This design was run with modified .lib files in place of the original ASAP7 PDK's. Gate delays, capacitances and power were changed (see the excerpt below), so these are not the results of the original ASAP7. The PDK's .lef, .gds and wire RC files are unchanged.

--- src/rtl/dcnn_dram_wpack.sv ---
// Output-stream writer: packs DW-bit words into PACK-word beats, buffers them
// and emits address/length burst requests followed by the beat data.
module dcnn_dram_wpack #(
    parameter int unsigned DW        = 16,
    parameter int unsigned AW        = 32,
    parameter int unsigned PACK      = 4,
    parameter int unsigned BURST_MAX = 16
) (
    input  logic                          clk,
    input  logic                          rst,
    input  logic                          cfg_start,
    input  logic [AW-1:0]                 cfg_base_addr,
    output logic                          busy,
    output logic                          done,
    input  logic                          dram_w_vld,
    output logic                          dram_w_rdy,
    input  logic [DW-1:0]                 dram_w_data,
    input  logic                          dram_w_last,
    output logic                          mem_req_vld,
    input  logic                          mem_req_rdy,
    output logic [AW-1:0]                 mem_req_addr,
    output logic [$clog2(BURST_MAX):0]    mem_req_len,
    output logic                          mem_wd_vld,
    input  logic                          mem_wd_rdy,
    output logic [DW*PACK-1:0]            mem_wd_data,
    output logic [DW*PACK/8-1:0]          mem_wd_strb,
    output logic                          mem_wd_last
);

    localparam int unsigned BW         = DW * PACK;
    localparam int unsigned SW         = BW / 8;
    localparam int unsigned LB         = DW / 8;
    localparam int unsigned LW         = $clog2(BURST_MAX) + 1;
    localparam int unsigned DEPTH      = 2 * BURST_MAX;
    localparam int unsigned PW         = $clog2(DEPTH);
    localparam int unsigned CW         = PW + 1;
    localparam int unsigned IW         = (PACK > 1) ? $clog2(PACK) : 1;
    localparam int unsigned BEAT_BYTES = BW / 8;

    typedef enum logic [2:0] {
        S_IDLE,
        S_COLLECT,
        S_REQ,
        S_DATA,
        S_DONE
    } state_t;

    state_t          state_q, state_d;
    logic [AW-1:0]   addr_q, addr_d;
    logic [LW-1:0]   len_q, len_d;
    logic [LW-1:0]   beat_q, beat_d;
    logic [IW-1:0]   idx_q, idx_d;
    logic [BW-1:0]   pack_q, pack_d;
    logic            last_seen_q, last_seen_d;
    logic [CW-1:0]   cnt_q, cnt_d;
    logic [PW-1:0]   wr_ptr_q, wr_ptr_d;
    logic [PW-1:0]   rd_ptr_q, rd_ptr_d;
    logic [BW-1:0]   fifo_data_q [DEPTH];
    logic [SW-1:0]   fifo_strb_q [DEPTH];

    logic            w_rdy;
    logic            word_acc;
    logic            beat_push;
    logic            beat_pop;
    logic [BW-1:0]   beat_data;
    logic [SW-1:0]   beat_strb;

    always_comb begin
        busy         = (state_q != S_IDLE);
        done         = (state_q == S_DONE);
        mem_req_vld  = (state_q == S_REQ);
        mem_req_addr = addr_q;
        mem_req_len  = len_q;
        mem_wd_vld   = (state_q == S_DATA);
        mem_wd_last  = mem_wd_vld && (beat_q == len_q - LW'(1));
        mem_wd_data  = mem_wd_vld ? fifo_data_q[rd_ptr_q] : '0;
        mem_wd_strb  = mem_wd_vld ? fifo_strb_q[rd_ptr_q] : '0;
        // Built only from registered state so memory-side ready never reaches the word side.
        w_rdy        = (state_q != S_IDLE) && !last_seen_q && (cnt_q < CW'(DEPTH));
        dram_w_rdy   = w_rdy;
        word_acc     = dram_w_vld && w_rdy;
        beat_push    = word_acc && ((idx_q == IW'(PACK - 1)) || dram_w_last);
        beat_pop     = mem_wd_vld && mem_wd_rdy;
    end

    always_comb begin
        state_d     = state_q;
        addr_d      = addr_q;
        len_d       = len_q;
        beat_d      = beat_q;
        idx_d       = idx_q;
        pack_d      = pack_q;
        last_seen_d = last_seen_q;
        cnt_d       = cnt_q;
        wr_ptr_d    = wr_ptr_q;
        rd_ptr_d    = rd_ptr_q;
        beat_data   = pack_q;
        beat_strb   = '0;

        for (int unsigned i = 0; i < PACK; i++) begin
            if (IW'(i) == idx_q) beat_data[i*DW +: DW] = dram_w_data;
            if (IW'(i) <= idx_q) beat_strb[i*LB +: LB] = '1;
        end

        if (word_acc) begin
            if (beat_push) begin
                pack_d = '0;
                idx_d  = '0;
            end else begin
                pack_d = beat_data;
                idx_d  = idx_q + IW'(1);
            end
            if (dram_w_last) last_seen_d = 1'b1;
        end

        if (beat_push) wr_ptr_d = wr_ptr_q + PW'(1);
        if (beat_pop)  rd_ptr_d = rd_ptr_q + PW'(1);
        case ({beat_push, beat_pop})
            2'b10:   cnt_d = cnt_q + CW'(1);
            2'b01:   cnt_d = cnt_q - CW'(1);
            default: ;
        endcase

        case (state_q)
            S_IDLE: begin
                last_seen_d = 1'b0;
                if (cfg_start) begin
                    addr_d  = cfg_base_addr;
                    state_d = S_COLLECT;
                end
            end
            // Decision uses the post-push count so REQ rises the cycle after the completing word.
            S_COLLECT: begin
                if (cnt_d >= CW'(BURST_MAX)) begin
                    len_d   = LW'(BURST_MAX);
                    state_d = S_REQ;
                end else if (last_seen_d && (cnt_d != '0)) begin
                    len_d   = LW'(cnt_d);
                    state_d = S_REQ;
                end
            end
            S_REQ: begin
                if (mem_req_rdy) begin
                    addr_d  = addr_q + AW'(len_q) * AW'(BEAT_BYTES);
                    beat_d  = '0;
                    state_d = S_DATA;
                end
            end
            S_DATA: begin
                if (beat_pop) begin
                    beat_d = beat_q + LW'(1);
                    if (beat_q == len_q - LW'(1)) begin
                        state_d = (last_seen_d && (cnt_d == '0)) ? S_DONE : S_COLLECT;
                    end
                end
            end
            S_DONE: begin
                last_seen_d = 1'b0;
                state_d     = S_IDLE;
            end
            default: state_d = S_IDLE;
        endcase
    end

    always_ff @(posedge clk) begin
        if (rst) begin
            state_q     <= S_IDLE;
            addr_q      <= '0;
            len_q       <= '0;
            beat_q      <= '0;
            idx_q       <= '0;
            pack_q      <= '0;
            last_seen_q <= 1'b0;
            cnt_q       <= '0;
            wr_ptr_q    <= '0;
            rd_ptr_q    <= '0;
        end else begin
            state_q     <= state_d;
            addr_q      <= addr_d;
            len_q       <= len_d;
            beat_q      <= beat_d;
            idx_q       <= idx_d;
            pack_q      <= pack_d;
            last_seen_q <= last_seen_d;
            cnt_q       <= cnt_d;
            wr_ptr_q    <= wr_ptr_d;
            rd_ptr_q    <= rd_ptr_d;
        end
    end

    always_ff @(posedge clk) begin
        if (beat_push) begin
            fifo_data_q[wr_ptr_q] <= beat_data;
            fifo_strb_q[wr_ptr_q] <= beat_strb;
        end
    end

endmodule

--- config.mk ---
export PLATFORM = asap7
export DESIGN_NAME = dcnn_dram_wpack
export DESIGN_NICKNAME = d
export VERILOG_FILES = /design/src/rtl/dcnn_dram_wpack.sv
export SDC_FILE = /design/constraint.sdc
export NUM_CORES = 2
export LEC_CHECK = 0
export BUFFER_PORTS_ARGS = -buffer_cell BUFx2_ASAP7_75t_R
export CORE_ASPECT_RATIO = 1.75
export CORE_UTILIZATION = 60
export CORNER = TC
export CTS_BUF_LIST = BUFx4_ASAP7_75t_R BUFx8_ASAP7_75t_R
export DETAILED_ROUTE_END_ITERATION = 7
export GPL_TIMING_DRIVEN = 1
export PLACE_DENSITY = 0.82
export SLEW_MARGIN = 40
export SYNTH_ARGS = -nofsm -noshare
export SYNTH_HDL_FRONTEND = slang
export SYNTH_SLANG_ARGS = --single-unit
export TC_NLDM_LIB_FILES = /design/modified/asap7sc7p5t_AO_RVT_TT_nldm_211120.lib /design/modified/asap7sc7p5t_INVBUF_RVT_TT_nldm_220122.lib /design/modified/asap7sc7p5t_OA_RVT_TT_nldm_211120.lib /design/modified/asap7sc7p5t_SIMPLE_RVT_TT_nldm_211120.lib /design/modified/asap7sc7p5t_SEQ_RVT_TT_nldm_220123.lib
--- constraint.sdc ---
# times in ps, capacitances in fF
create_clock -name clk -period 660 [get_ports clk]
set_input_delay 66 -clock clk [delete_from_list [all_inputs] [get_ports clk]]
set_output_delay 66 -clock clk [all_outputs]
set_load 1 [all_outputs]
--- asap7_excerpts/config.mk ---
# From asap7/config.mk (excerpt)
# The design's config.mk overrides what is set with ?=.
export DONT_USE_CELLS          = *x1p*_ASAP7* *xp*_ASAP7*
export DONT_USE_CELLS          += SDF* ICG*
export IO_PLACER_H             ?= M4
export IO_PLACER_V             ?= M5
export PLACE_DENSITY ?= 0.60
export MIN_ROUTING_LAYER       ?= M2
export MIN_CLK_ROUTING_LAYER   ?= M4
export MAX_ROUTING_LAYER       ?= M7
--- asap7_excerpts/tech.lef ---
# From asap7/lef/asap7_tech_1x_201209.lef (excerpt)
LAYER M2
  TYPE ROUTING ;
  DIRECTION HORIZONTAL ;
  WIDTH 0.018 ;
  PITCH 0.045 0.036 ;
END M2
LAYER M3
  TYPE ROUTING ;
  DIRECTION VERTICAL ;
  PITCH 0.036 ;
  WIDTH 0.018 ;
END M3
LAYER M4
  TYPE ROUTING ;
  DIRECTION HORIZONTAL ;
  PITCH 0.048 ;
  WIDTH 0.024 ;
END M4
LAYER M5
  TYPE ROUTING ;
  DIRECTION VERTICAL ;
  PITCH 0.048 ;
  WIDTH 0.024 ;
END M5
LAYER M6
  TYPE ROUTING ;
  DIRECTION HORIZONTAL ;
  PITCH 0.064 ;
  WIDTH 0.032 ;
END M6
LAYER M7
  TYPE ROUTING ;
  DIRECTION VERTICAL ;
  PITCH 0.064 ;
  WIDTH 0.032 ;
  TYPE ROUTING ;
  DIRECTION VERTICAL ;
END M7
# From asap7/lef/asap7sc7p5t_28_R_1x_220121a.lef (excerpt)
SITE asap7sc7p5t
  CLASS CORE ;
  SIZE 0.054 BY 0.270 ;
END asap7sc7p5t
--- asap7_excerpts/setRC.tcl ---
# From asap7/setRC.tcl (excerpt)
# Resistance in kohm and capacitance in fF, per um of wire. Final timing uses extracted values instead.
set_layer_rc -layer M2 -resistance 4.62311E-02 -capacitance 1.84542E-01
set_layer_rc -layer M3 -resistance 3.63251E-02 -capacitance 1.53955E-01
set_layer_rc -layer M4 -resistance 2.03083E-02 -capacitance 1.89434E-01
set_layer_rc -layer M5 -resistance 1.93005E-02 -capacitance 1.71593E-01
set_layer_rc -layer M6 -resistance 1.18619E-02 -capacitance 1.76146E-01
set_layer_rc -layer M7 -resistance 1.25311E-02 -capacitance 1.47030E-01
set_wire_rc -signal -resistance 3.23151E-02 -capacitance 1.73323E-01
set_wire_rc -clock -resistance 5.13971E-02 -capacitance 1.44549E-01
--- asap7_excerpts/modified/cells.lib ---
/* modified .lib (not the original values) */
/* Excerpt of the modified library that the flow read. Cells: for some kinds of gate, the type with
   the most total area after synthesis. Some cells of the worst setup path after synthesis are
   included. Delay tables are given for some arcs of that path, cut to the rows and columns near its
   slews and loads. Where several tables fit an arc's edges, the slowest sets its delay; tables that
   set no delay on this path are left out. Further tables are examples, with their first few index
   points only. Units and nominal conditions, the same in each file, are given once. Other cells,
   attributes and tables are omitted. */
/* /design/modified/asap7sc7p5t_AO_RVT_TT_nldm_211120.lib (modified) */
library (asap7sc7p5t_AO_RVT_TT_nldm_211120) {
  delay_model : table_lookup;
  capacitive_load_unit (1,ff);
  leakage_power_unit : "1pW";
  time_unit : "1ps";
  voltage_unit : "1V";
  input_threshold_pct_fall : 50;
  input_threshold_pct_rise : 50;
  nom_voltage : 0.7;
  output_threshold_pct_fall : 50;
  output_threshold_pct_rise : 50;
  slew_lower_threshold_pct_fall : 10;
  slew_lower_threshold_pct_rise : 10;
  slew_upper_threshold_pct_fall : 90;
  slew_upper_threshold_pct_rise : 90;
  lu_table_template (delay_template_7x7_x1) {
    variable_1 : input_net_transition;
    variable_2 : total_output_net_capacitance;
  }
  cell (AO21x1_ASAP7_75t_R) {
    area : 0.08748;
    leakage_power () {
      value : 97.0664;
    }
    pin (Y) {
      direction : output;
      function : "(A1 * A2) + (B)";
    }
    pin (A1) {
      direction : input;
      capacitance : 0.556025;
    }
    pin (A2) {
      direction : input;
      capacitance : 0.57002;
    }
    pin (B) {
      direction : input;
      capacitance : 0.570737;
    }
  }
  cell (AO32x1_ASAP7_75t_R) {
    area : 0.11664;
    pin (Y) {
      direction : output;
      function : "(A1 * A2 * A3) + (B1 * B2)";
      timing () {
        related_pin : "A3";
        timing_sense : positive_unate;
        timing_type : combinational;
        when : "(A1 * A2 * B1 * !B2)";
        cell_rise (delay_template_7x7_x1) {
          index_1 ("10, 20");
          index_2 ("0.72, 1.44, 2.88");
          values ( \
            "26.4391, 30.578, 37.7188", \
            "28.3781, 32.5092, 39.6573" \
          );
        }
      }
    }
    pin (A1) {
      direction : input;
      capacitance : 0.502399;
    }
    pin (A2) {
      direction : input;
      capacitance : 0.416872;
    }
    pin (A3) {
      direction : input;
      capacitance : 0.465327;
    }
    pin (B1) {
      direction : input;
      capacitance : 0.443051;
    }
    pin (B2) {
      direction : input;
      capacitance : 0.401133;
    }
  }
}
/* /design/modified/asap7sc7p5t_INVBUF_RVT_TT_nldm_220122.lib (modified) */
library (asap7sc7p5t_INVBUF_RVT_TT_nldm_211120) {
  lu_table_template (delay_template_7x7_x1) {
    variable_1 : input_net_transition;
    variable_2 : total_output_net_capacitance;
  }
  cell (BUFx2_ASAP7_75t_R) {
    area : 0.0729;
    leakage_power () {
      value : 105.048;
    }
    pin (Y) {
      direction : output;
      function : "A";
      timing () {
        related_pin : "A";
        timing_sense : positive_unate;
        timing_type : combinational;
        cell_rise (delay_template_7x7_x1) {
          index_1 ("5, 10, 20");
          index_2 ("1.44, 2.88");
          values ( \
            "17.3105, 20.6996", \
            "19.1276, 22.4455", \
            "22.4298, 25.7702" \
          );
        }
      }
    }
    pin (A) {
      direction : input;
      capacitance : 0.470166;
    }
  }
  cell (INVx1_ASAP7_75t_R) {
    area : 0.04374;
    leakage_power () {
      value : 39.3923;
    }
    pin (Y) {
      direction : output;
      function : "!A";
      timing () {
        related_pin : "A";
        timing_sense : negative_unate;
        timing_type : combinational;
        cell_rise (delay_template_7x7_x1) {
          index_1 ("10, 20, 40, 80, 160");
          index_2 ("0.72, 1.44, 2.88");
          values ( \
            "10.5262, 14.0552, 20.9486", \
            "14.0278, 18.475, 25.6092", \
            "18.9848, 25.0453, 34.1657", \
            "25.5114, 34.0292, 46.8762", \
            "34.5639, 46.3487, 64.2038" \
          );
        }
      }
    }
    pin (A) {
      direction : input;
      capacitance : 0.619928;
    }
  }
}
/* /design/modified/asap7sc7p5t_OA_RVT_TT_nldm_211120.lib (modified) */
library (asap7sc7p5t_OA_RVT_TT_nldm_211120) {
  lu_table_template (delay_template_7x7_x1) {
    variable_1 : input_net_transition;
    variable_2 : total_output_net_capacitance;
  }
  power_lut_template (power_template_7x7_x1) {
    variable_1 : input_transition_time;
    variable_2 : total_output_net_capacitance;
  }
  cell (OA21x2_ASAP7_75t_R) {
    area : 0.10206;
    leakage_power () {
      value : 120.919;
    }
    pin (Y) {
      direction : output;
      function : "(A1 * B) + (A2 * B)";
      timing () {
        related_pin : "B";
        timing_sense : positive_unate;
        timing_type : combinational;
        when : "(A1 * !A2)";
        cell_rise (delay_template_7x7_x1) {
          index_1 ("20, 40");
          index_2 ("1.44, 2.88");
          values ( \
            "30.5312, 34.972", \
            "35.4472, 39.942" \
          );
        }
      }
      internal_power () {
        related_pin : "B";
        when : "(!A1 * A2)";
        rise_power (power_template_7x7_x1) {
          index_1 ("5, 10, 20");
          index_2 ("1.44, 2.88, 5.76");
          values ( \
            "0.209391, 0.21951, 0.229776", \
            "0.204927, 0.214741, 0.225269", \
            "0.199882, 0.204426, 0.215861" \
          );
        }
      }
    }
    pin (A1) {
      direction : input;
      capacitance : 0.538043;
    }
    pin (A2) {
      direction : input;
      capacitance : 0.567344;
    }
    pin (B) {
      direction : input;
      capacitance : 0.555474;
    }
  }
}
/* /design/modified/asap7sc7p5t_SIMPLE_RVT_TT_nldm_211120.lib (modified) */
library (asap7sc7p5t_SIMPLE_RVT_TT_nldm_211120) {
  lu_table_template (delay_template_7x7_x1) {
    variable_1 : input_net_transition;
    variable_2 : total_output_net_capacitance;
  }
  power_lut_template (power_template_7x7_x1) {
    variable_1 : input_transition_time;
    variable_2 : total_output_net_capacitance;
  }
  cell (AND2x2_ASAP7_75t_R) {
    area : 0.08748;
    leakage_power () {
      value : 77.8887;
    }
    pin (Y) {
      direction : output;
      function : "(A * B)";
    }
    pin (A) {
      direction : input;
      capacitance : 0.565491;
    }
    pin (B) {
      direction : input;
      capacitance : 0.615797;
    }
  }
  cell (AND4x1_ASAP7_75t_R) {
    area : 0.10206;
    pin (Y) {
      direction : output;
      function : "(A * B * C * D)";
      timing () {
        related_pin : "D";
        timing_sense : positive_unate;
        timing_type : combinational;
        cell_rise (delay_template_7x7_x1) {
          index_1 ("5, 10, 20");
          index_2 ("0.72, 1.44, 2.88");
          values ( \
            "37.8734, 43.1987, 52.1413", \
            "39.036, 44.3608, 53.2965", \
            "41.0309, 46.347, 55.2767" \
          );
        }
      }
    }
    pin (A) {
      direction : input;
      capacitance : 0.695705;
    }
    pin (B) {
      direction : input;
      capacitance : 0.64645;
    }
    pin (C) {
      direction : input;
      capacitance : 0.642686;
    }
    pin (D) {
      direction : input;
      capacitance : 0.664301;
    }
  }
  cell (FAx1_ASAP7_75t_R) {
    area : 0.20412;
    leakage_power () {
      value : 137.923;
    }
    pin (CON) {
      direction : output;
      function : "(!A * !B) + (!A * !CI) + (!B * !CI)";
      timing () {
        related_pin : "CI";
        timing_sense : negative_unate;
        timing_type : combinational;
        when : "(A * !B)";
        cell_fall (delay_template_7x7_x1) {
          index_1 ("20, 40");
          index_2 ("0.72, 1.44, 2.88");
          values ( \
            "18.3187, 22.5031, 30.7394", \
            "23.7084, 28.7885, 37.0189" \
          );
        }
      }
    }
    pin (SN) {
      direction : output;
      function : "(A * B * !CI) + (A * !B * CI) + (!A * B * CI) + (!A * !B * !CI)";
    }
    pin (A) {
      direction : input;
      capacitance : 1.71734;
    }
    pin (B) {
      direction : input;
      capacitance : 1.87691;
    }
    pin (CI) {
      direction : input;
      capacitance : 1.40479;
    }
  }
  cell (NAND2x1_ASAP7_75t_R) {
    area : 0.08748;
    leakage_power () {
      value : 80.2872;
    }
    pin (Y) {
      direction : output;
      function : "(!A) + (!B)";
      timing () {
        related_pin : "A";
        timing_sense : negative_unate;
        timing_type : combinational;
        cell_rise (delay_template_7x7_x1) {
          index_1 ("5, 10");
          index_2 ("0.72, 1.44, 2.88");
          values ( \
            "9.23562, 11.8738, 17.0193", \
            "10.7623, 13.4871, 18.6154" \
          );
        }
      }
      internal_power () {
        related_pin : "B";
        rise_power (power_template_7x7_x1) {
          index_1 ("5, 10, 20");
          index_2 ("0.72, 1.44");
          values ( \
            "0.145421, 0.151206", \
            "0.1397, 0.144233", \
            "0.134041, 0.137489" \
          );
        }
      }
    }
    pin (A) {
      direction : input;
      capacitance : 1.00999;
    }
    pin (B) {
      direction : input;
      capacitance : 1.01014;
    }
  }
  cell (NOR2x1_ASAP7_75t_R) {
    area : 0.08748;
    leakage_power () {
      value : 68.1121;
    }
    pin (Y) {
      direction : output;
      function : "(!A * !B)";
      timing () {
        related_pin : "A";
        timing_sense : negative_unate;
        timing_type : combinational;
        cell_rise (delay_template_7x7_x1) {
          index_1 ("5, 10, 20");
          index_2 ("0.72, 1.44, 2.88");
          values ( \
            "14.7189, 19.1684, 27.9339", \
            "17.1035, 21.5881, 30.3992", \
            "20.8895, 25.8797, 34.7381" \
          );
        }
      }
    }
    pin (A) {
      direction : input;
      capacitance : 1.17159;
    }
    pin (B) {
      direction : input;
      capacitance : 1.1901;
    }
  }
  cell (OR3x1_ASAP7_75t_R) {
    area : 0.08748;
    leakage_power () {
      value : 50.3811;
    }
    pin (Y) {
      direction : output;
      function : "(A) + (B) + (C)";
      timing () {
        related_pin : "A";
        timing_sense : positive_unate;
        timing_type : combinational;
        cell_rise (delay_template_7x7_x1) {
          index_1 ("5, 10");
          index_2 ("0.72, 1.44, 2.88");
          values ( \
            "21.0214, 25.8567, 35.0455", \
            "23.669, 28.4951, 37.6985" \
          );
        }
      }
    }
    pin (A) {
      direction : input;
      capacitance : 0.544188;
    }
    pin (B) {
      direction : input;
      capacitance : 0.508817;
    }
    pin (C) {
      direction : input;
      capacitance : 0.50908;
    }
  }
  cell (XNOR2x2_ASAP7_75t_R) {
    area : 0.16038;
    leakage_power () {
      value : 137.191;
    }
    pin (Y) {
      direction : output;
      function : "(A * B) + (!A * !B)";
      timing () {
        related_pin : "B";
        timing_sense : positive_unate;
        timing_type : combinational;
        when : "A";
        cell_rise (delay_template_7x7_x1) {
          index_1 ("10, 20");
          index_2 ("1.44, 2.88");
          values ( \
            "35.0716, 40.6149", \
            "39.9342, 45.4473" \
          );
        }
      }
    }
    pin (A) {
      direction : input;
      capacitance : 0.924022;
    }
    pin (B) {
      direction : input;
      capacitance : 0.893331;
    }
  }
}
/* /design/modified/asap7sc7p5t_SEQ_RVT_TT_nldm_220123.lib (modified) */
library (asap7sc7p5t_SEQ_RVT_TT_nldm_220123) {
  lu_table_template (delay_template_7x7) {
    variable_1 : input_net_transition;
    variable_2 : total_output_net_capacitance;
  }
  power_lut_template (passive_power_template_7x1) {
    variable_1 : input_transition_time;
  }
  cell (DFFHQNx1_ASAP7_75t_R) {
    area : 0.2916;
    leakage_power () {
      value : 211.358;
    }
    pin (QN) {
      direction : output;
      function : "IQN";
      timing () {
        related_pin : "CLK";
        timing_sense : non_unate;
        timing_type : rising_edge;
        cell_fall (delay_template_7x7) {
          index_1 ("5, 10");
          index_2 ("1.44, 2.88, 5.76");
          values ( \
            "74.4248, 86.649, 104.916", \
            "76.9788, 89.2042, 107.471" \
          );
        }
      }
    }
    pin (CLK) {
      direction : input;
      capacitance : 0.394031;
      internal_power () {
        when : "(!D * !QN)";
        fall_power (passive_power_template_7x1) {
          index_1 ("5, 10, 20");
          values ( \
            "0.464808, 0.462028, 0.45725" \
          );
        }
      }
    }
    pin (D) {
      direction : input;
      capacitance : 0.463822;
    }
    ff (IQN,IQNN) {
      clocked_on : "CLK";
      next_state : "!D";
    }
  }
}
# results with the modified .lib
=== After elaboration in Yosys (flattened, before gate mapping) ===
Memories as Yosys holds them, arrays and structs flattened. A register that Yosys moved wholly into a read port is not among the register bits.
Index checks and enable logic that the tools add are counted.

* Add/sub/neg operators: 8
* Magnitude comparators: 5
* Equality and inequality tests: 16
* Muxes and demuxes: 36
* Reductions and logical operators: 23

{| class="wikitable"
|+ Operator list
! operator !! number
|-
| $mux W64 || 2
|-
| $mux W16 || 4
|-
| $mux W32 || 2
|-
| $pmux W32 S2 || 1
|-
| $mux W5 || 8
|-
| $add A32 B8 Y32 || 1
|-
| $mux W3 || 7
|-
| $add A5 B1 Y5 const B || 3
|-
| $pmux W3 S4 || 1
|-
| $pmux W6 S2 || 1
|-
| $pmux W5 S2 || 1
|-
| $logic_and A1 B1 Y1 || 8
|-
| $mux W2 || 4
|-
| $mux W8 || 1
|-
| $add A6 B1 Y6 const B || 1
|-
| $eq A3 B2 Y1 const B || 2
|-
| $ge A6 B5 Y1 const B || 1
|-
| $logic_not A6 Y1 || 1
|-
| $lt A6 B6 Y1 const B || 1
|-
| $ne A2 B1 Y1 const B || 3
|-
| $reduce_and A3 Y1 || 2
|-
| $reduce_bool A2 Y1 || 3
|-
| $reduce_bool A6 Y1 || 1
|-
| $sub A6 B1 Y6 const B || 1
|-
| 22 further kinds || 28
|}

* Bits in registers: 128
* RAM bits: 2240
* Bits of input ports: 55
* Output and inout bits: 115
* Logic and storage cells: 100
* Memories: 2

{| class="wikitable"
|+ Memories
! name !! depth !! bits a word !! rd ports !! clocked after Yosys merged registers in !! wr ports !! RTL line !! text
|-
| fifo_data_q || 32 || 64 || 1 || 1 || 1 || 58 || <nowiki>logic [BW-1:0] fifo_data_q [DEPTH];</nowiki>
|-
| fifo_strb_q || 32 || 6 || 1 || 1 || 1 || 59 || <nowiki>logic [SW-1:0] fifo_strb_q [DEPTH];</nowiki>
|}

=== Longest topological paths before layout ===
* Word-level depth: 13
* Depth in mapped cells: 14
* Depth with buffers taken out: 12

=== Worst setup path after synthesis ===
No wires, ideal clock.

* Path type: register to register
* Start point: reg state_q[0]
* End point: reg state_q[2]
* Setup time: 30.8 ps
* Arrival time: 553.5 ps
* Required time: 629.2 ps
* Path slack: 75.6 ps
* Cell stages (with the launch flop): 13
* Path buffers: 0
* Clock period less this slack: 584.4 ps
* Cells stage by stage: DFFHQNx1 INVx1 AND4x1 AND2x2 FAx1 INVx1 AND5x1 AO32x1 XNOR2x2 OA21x2 AND3x1 AND3x1 AND4x1

* Longest elaborated chain between the ends: 13
* Elaborated cells between the ends (all ways): 30
* Classes of those cells: 1 x order compare; 10 x eq/ne; 7 x mux; 12 x reduce/logical

{| class="wikitable"
|+ Ends and longest elaborated chain
! item !! RTL line !! text
|-
| start, declared || 48 || <nowiki>state_t state_q, state_d;</nowiki>
|-
| start signal, assigned || 178 || <nowiki>state_q <= state_d;</nowiki>
|-
| branches (longest 13 deep; another with $ge A6 B5 Y1) || -- ||
|}

Parallel ways; which one is timed is not known. The select of a mux whose other input is x is not followed.
A chain may end at the register's enable or synchronous reset.

=== The excerpt's cells in the synthesized netlist ===
{| class="wikitable"
|+ Cells by type
! cell !! number !! total area (um^2)
|-
| DFFHQNx1 || 2277 || 663.973
|-
| OA21x2 || 2142 || 218.613
|-
| NAND2x1 || 2322 || 203.129
|-
| AO21x1 || 1690 || 147.841
|-
| BUFx2 || 1266 || 92.291
|-
| AND2x2 || 632 || 55.287
|-
| INVx1 || 589 || 25.763
|-
| NOR2x1 || 232 || 20.295
|-
| OR3x1 || 225 || 19.683
|-
| XNOR2x2 || 13 || 2.085
|-
| AO32x1 || 10 || 1.166
|-
| AND4x1 || 9 || 0.919
|-
| FAx1 || 4 || 0.816
|-
| other types (24) || 1098 || 122.968
|-
| total || 12509 || 1574.830
|}

=== Cell delays on the worst setup path before layout ===
No wires, ideal clock.

* Path type: register to register
* Clock arrival at the launching flip-flop: 0.0 ps

{| class="wikitable"
|+ Arcs
! cell !! timing arc !! transitions !! input slew (ps) !! load capacitance (fF) !! cell delay (ps)
|-
| DFFHQNx1 || CLK -> QN || rise -> fall || 0.0 || 4.35 || 93.4
|-
| INVx1 || A -> Y || fall -> rise || 65.0 || 2.31 || 37.6
|-
| AND4x1 || B -> Y || rise -> rise || 43.9 || 4.16 || 67.7
|-
| AND2x2 || A -> Y || rise -> rise || 56.4 || 2.36 || 40.5
|-
| FAx1 || CI -> CON || rise -> fall || 21.4 || 1.83 || 25.1
|-
| INVx1 || A -> Y || fall -> rise || 39.9 || 0.96 || 21.0
|-
| AND5x1 || D -> Y || rise -> rise || 23.6 || 0.47 || 53.7
|-
| AO32x1 || A3 -> Y || rise -> rise || 19.9 || 0.89 || 29.3
|-
| XNOR2x2 || B -> Y || rise -> rise || 16.9 || 1.75 || 39.6
|-
| OA21x2 || B -> Y || rise -> rise || 20.8 || 2.18 || 33.0
|-
| AND3x1 || C -> Y || rise -> rise || 18.6 || 1.66 || 39.0
|-
| AND3x1 || B -> Y || rise -> rise || 27.0 || 0.66 || 35.1
|-
| AND4x1 || D -> Y || rise -> rise || 16.4 || 0.46 || 38.4
|}

* Arrival time: 553.5 ps
* Required time: 629.2 ps
* Path slack: 75.6 ps

# results with the modified .lib
==> impl_table.tex <==
\begin{tabular}{lr}
\hline
Metric & Value \\
\hline
\multicolumn{2}{l}{\textbf{Worst hold path}} \\
Type of the most critical hold path & in -> reg \\
Hold-critical path depth & 4 \\
\multicolumn{2}{l}{\textbf{Timing}} \\
Least-Margin Pin Slew & 234.0 ps \\
Share of the cycle needed by the critical path after routing & 1.060 \\
Final setup vio count & 65 \\
Unrepaired setup endpoints after global routing & true \\
PnR worst setup slack & -39.59 ps \\
Total negative setup slack & -1297 ps \\
Max-slew violation total from the final report & 0 \\
Clock tree skew after final layout & 11.23 ps \\
Normalized max-slew margin & 0.2686 \\
Fmax & 1.429 GHz \\
Shortest clock period the worst path allows after layout & 699.6 ps \\
Fin. Hold Viols & 0 \\
\multicolumn{2}{l}{\textbf{Worst setup path}} \\
Critical Setup Path Class & reg -> out \\
Worst path arrival time & 634 ps \\
Crit path capture type & primary output \\
Cell count of the worst reg-to-reg path & 10 \\
Crit path largest cell delay & 111 ps \\
Required arrival time at the worst endpoint & 594 ps \\
List of cells traversed by the critical path & BUFx6f > BUFx12f > BUFx12f > BUFx12f > OA211x2 > OR3x1 > OA211x2 > OR3x1 > OA211x2 > BUFx3 \\
Kind of start point of the critical path & flip-flop \\
Maximum fanout along the worst path & 5 \\
Slowest stage cell on the critical path & DFFHQNx3 \\
\multicolumn{2}{l}{\textbf{Yosys}} \\
Area of the mapped netlist & 0.001575 mm2 \\
Synthesized net count & 12570 \\
Proportion of synthesized flip-flops having asynchronous set or reset & 0 \\
Primary FF master, synth & DFFHQNx1 \\
Average footprint of a synthesized cell & 0.1259 um2 \\
Yosys warning count & 1 \\
Part of the Yosys area used for sequential elements & 0.4216 \\
Post-synthesis register bit count & 2277 \\
Count of cell types in the netlist & 37 \\
Cells after synthesis & 12510 \\
\multicolumn{2}{l}{\textbf{Pwr}} \\
Clock share of power & 0.332 \\
Pwr dens & 5223 mW/mm2 \\
Switch share & 0.2891 \\
Proportion of power drawn by flip-flops and latches & 0.428 \\
Leakage component of the power & 1.586 uW \\
Worst supply voltage drop on vdd & 2.299 mV \\
Internal power & 6299 uW \\
Total Power & 8863 uW \\
P\_sw & 2562 uW \\
Part of the total power dissipated in combinational logic & 0.240 \\
\multicolumn{2}{l}{\textbf{GRT}} \\
Total global-route track usage & 0.1724 \\
Wire length of the first global-routing pass & 61.13 mm \\
Number of global-route vias before repair & 103400 \\
Remaining Overflow, GRT & 0 \\
Pin count of the biggest net entering global routing & 85 \\
\multicolumn{2}{l}{\textbf{Clock network}} \\
Longest Clk Path Bufs & 4 \\
Register clock-pin slew on the reported worst setup and hold paths & 15 ps \\
TritonCTS Buffers & 243 \\
Clock tree root buffer cell & BUFx8 \\
TritonCTS sink count & 2277 \\
CTS tree & built \\
Clock Latency Late Sink & 136 ps \\
Htree depth & 4 \\
\multicolumn{2}{l}{\textbf{Routing}} \\
Routed Wire Length & 43.14 mm \\
Initial DRC count & 2584 \\
Avg WL per Cell & 3.241 um \\
Count of nets left with antenna violations after detail routing & 0 \\
Count of unresolved DRC violations after routing & 0 \\
Initial DRT Pass Iterations & 6 \\
Average via count per standard cell & 8.801 \\
Via Count & 117200 \\
\multicolumn{2}{l}{\textbf{Floorplanning}} \\
Starting density of the core & 0.6034 \\
\# IOs & 170 \\
Die outline area & 0.002842 mm2 \\
X dimension of the die & 40.73 um \\
Floorplan core area & 0.002610 mm2 \\
Number of placement rows & 250 \\
Die span in y & 69.77 um \\
\multicolumn{2}{l}{\textbf{Final layout}} \\
Area of all placed cells without fillers & 0.001697 mm2 \\
Fraction of final layout cells sized beyond drive strength 1 & 0.3844 \\
Area growth, synth to finish & 7.746\% \\
Layout Nets & 12550 \\
Antenna Cells & 0 \\
Most common cell after layout, fill and taps aside & NAND2x1 \\
Most frequent cells in the layout & 2322 x NAND2x1, 2272 x DFFHQNx1, 2142 x OA21x2 \\
Core utilization of the finished layout & 0.6502 \\
\multicolumn{2}{l}{\textbf{Place}} \\
Post-detailed-placement half-perimeter wirelength & 25.47 mm \\
I/O Buffers & 169 \\
Cell area after placement & 0.001569 mm2 \\
Placer congestion estimate & 0.5946 \\
\multicolumn{2}{l}{\textbf{Run status}} \\
Result of the run & finished with violations \\
Failing checks & setup timing \\
\multicolumn{2}{l}{\textbf{Job}} \\
Max Cap Viol & 0 \\
\hline
\end{tabular}
==> logic make-up after synthesis <==
kind of cell,after synthesis,share of synthesized area
buffers and inverters,1858,0.07515
xor gates and xnor gates,16,0.001639
and+or+nand+nor,3662,0.2040
AOI/OAI and AO/OA,4691,0.2970
DFF,2277,0.4216
adders and majority gates,5,0.0006018
==> path summary, 6_finish.rpt <==
path,from,end,slack [ps]
setup reg to reg,state_q[0],fifo_data_q[15][15],17
setup / recovery,flip-flop,mem_wd_data[25],-40
hold reg to reg,fifo_data_q[27][54],fifo_data_q[27][54],76
hold / removal,cfg_start,state_q[1],25
==> per-layer routing <==
metal / part of all wire / vias to the layer above / routed length, um / global-route usage
M1: - / 41630 / - / -
M2: 0.28 / 64050 / 12280 / 0.3632
M3: 0.52 / 10310 / 22490 / 0.3885
M4: 0.16 / 1131 / 6788 / 0.04059
M5: 0.035 / 31 / 1502 / 0.03887
M6: 0.00081 / 8 / 35 / 0.0003478
M7: 0.00088 / - / 38 / 0.001965
==> sequential cells by signal, summed over array words and instances (netlist names), named ones only <==
name,cells
cnt_q,6
idx_q,2
fifo_strb_q,96
last_seen_q,1
mem_req_len,5
wr_ptr_q,5
fifo_data_q,2048
pack_q,64
rd_ptr_q,5
state_q,3
beat_q,5
mem_req_addr,32
==> critical path: cells and delay by family (launching register included) <==
| family | cells | cell delay, ps |
|---|---|---|
| AOI/OAI and AO/OA | 3 | 153 |
| DFF | 1 | 111 |
| and+or+nand+nor | 2 | 97 |
| buffers and inverters | 5 | 123 |
==> Yosys cell counts (all sizes together) (70+ instances only) <==
cell    number  area, um2
NOR2       232      20.30
OA21      2142      218.6
OA211      576      67.18
NAND2     2322      203.1
AND2       632      55.29
AOI21      172      20.06
OR3        226      19.79
BUF       1268      92.52
INV        590      25.82
AND3       190      16.74
DFFHQN    2277      664.0
AO21      1690      147.8
OAI21       70      8.165
==> layout make-up <==
class | instances | area [um2]
clock inverters | 35 | 2.245
flip-flops and latches | 2277 | 664.1
repair buffers | 1008 | 127.2
fillers | 12150 | 913.0
multi-input cells | 8374 | 794.9
inverters | 590 | 26.24
clock buffers | 402 | 63.85
well taps | 626 | 18.25
==> power by group through the flow <==
stage	sequential (uW)	combinational, uW	clock [uW]
4_1_cts	3790	2020	2920
3_3_place_gp	3890	1870	0
3_5_place_dp	3900	1900	0
5_1_grt	3800	2190	3050
2_1_floorplan	3880	1640	0
6_report	3790	2120	2950
==> what timing repair did <==
item                                   in CTS  in global routing
endpoints found under the hold margin      46                  0
resized for setup                         307                225
setup endpoints to repair                  70                 70
pin swaps                                  73                157
gates cloned                               49                 44
setup buffers                              55                 79
hold buffers                              109                  0
==> per-stage QoR <==
| step | setup WS [ps] | std cells | hold slack (ps) |
|---|---|---|---|
| after global placement | 45.15 | 12520 | 74.93 |
| after floorplan | 75.60 | 12510 | 72.01 |
| final | -39.59 | 13310 | 25.04 |
| after detailed placement | 51.83 | 12530 | 76.11 |
| after CTS | -46.31 | 13180 | 1.484 |
| after global routing | -54.32 | 13310 | 11.57 |
Note: power is estimated with default switching activity, not from simulation.
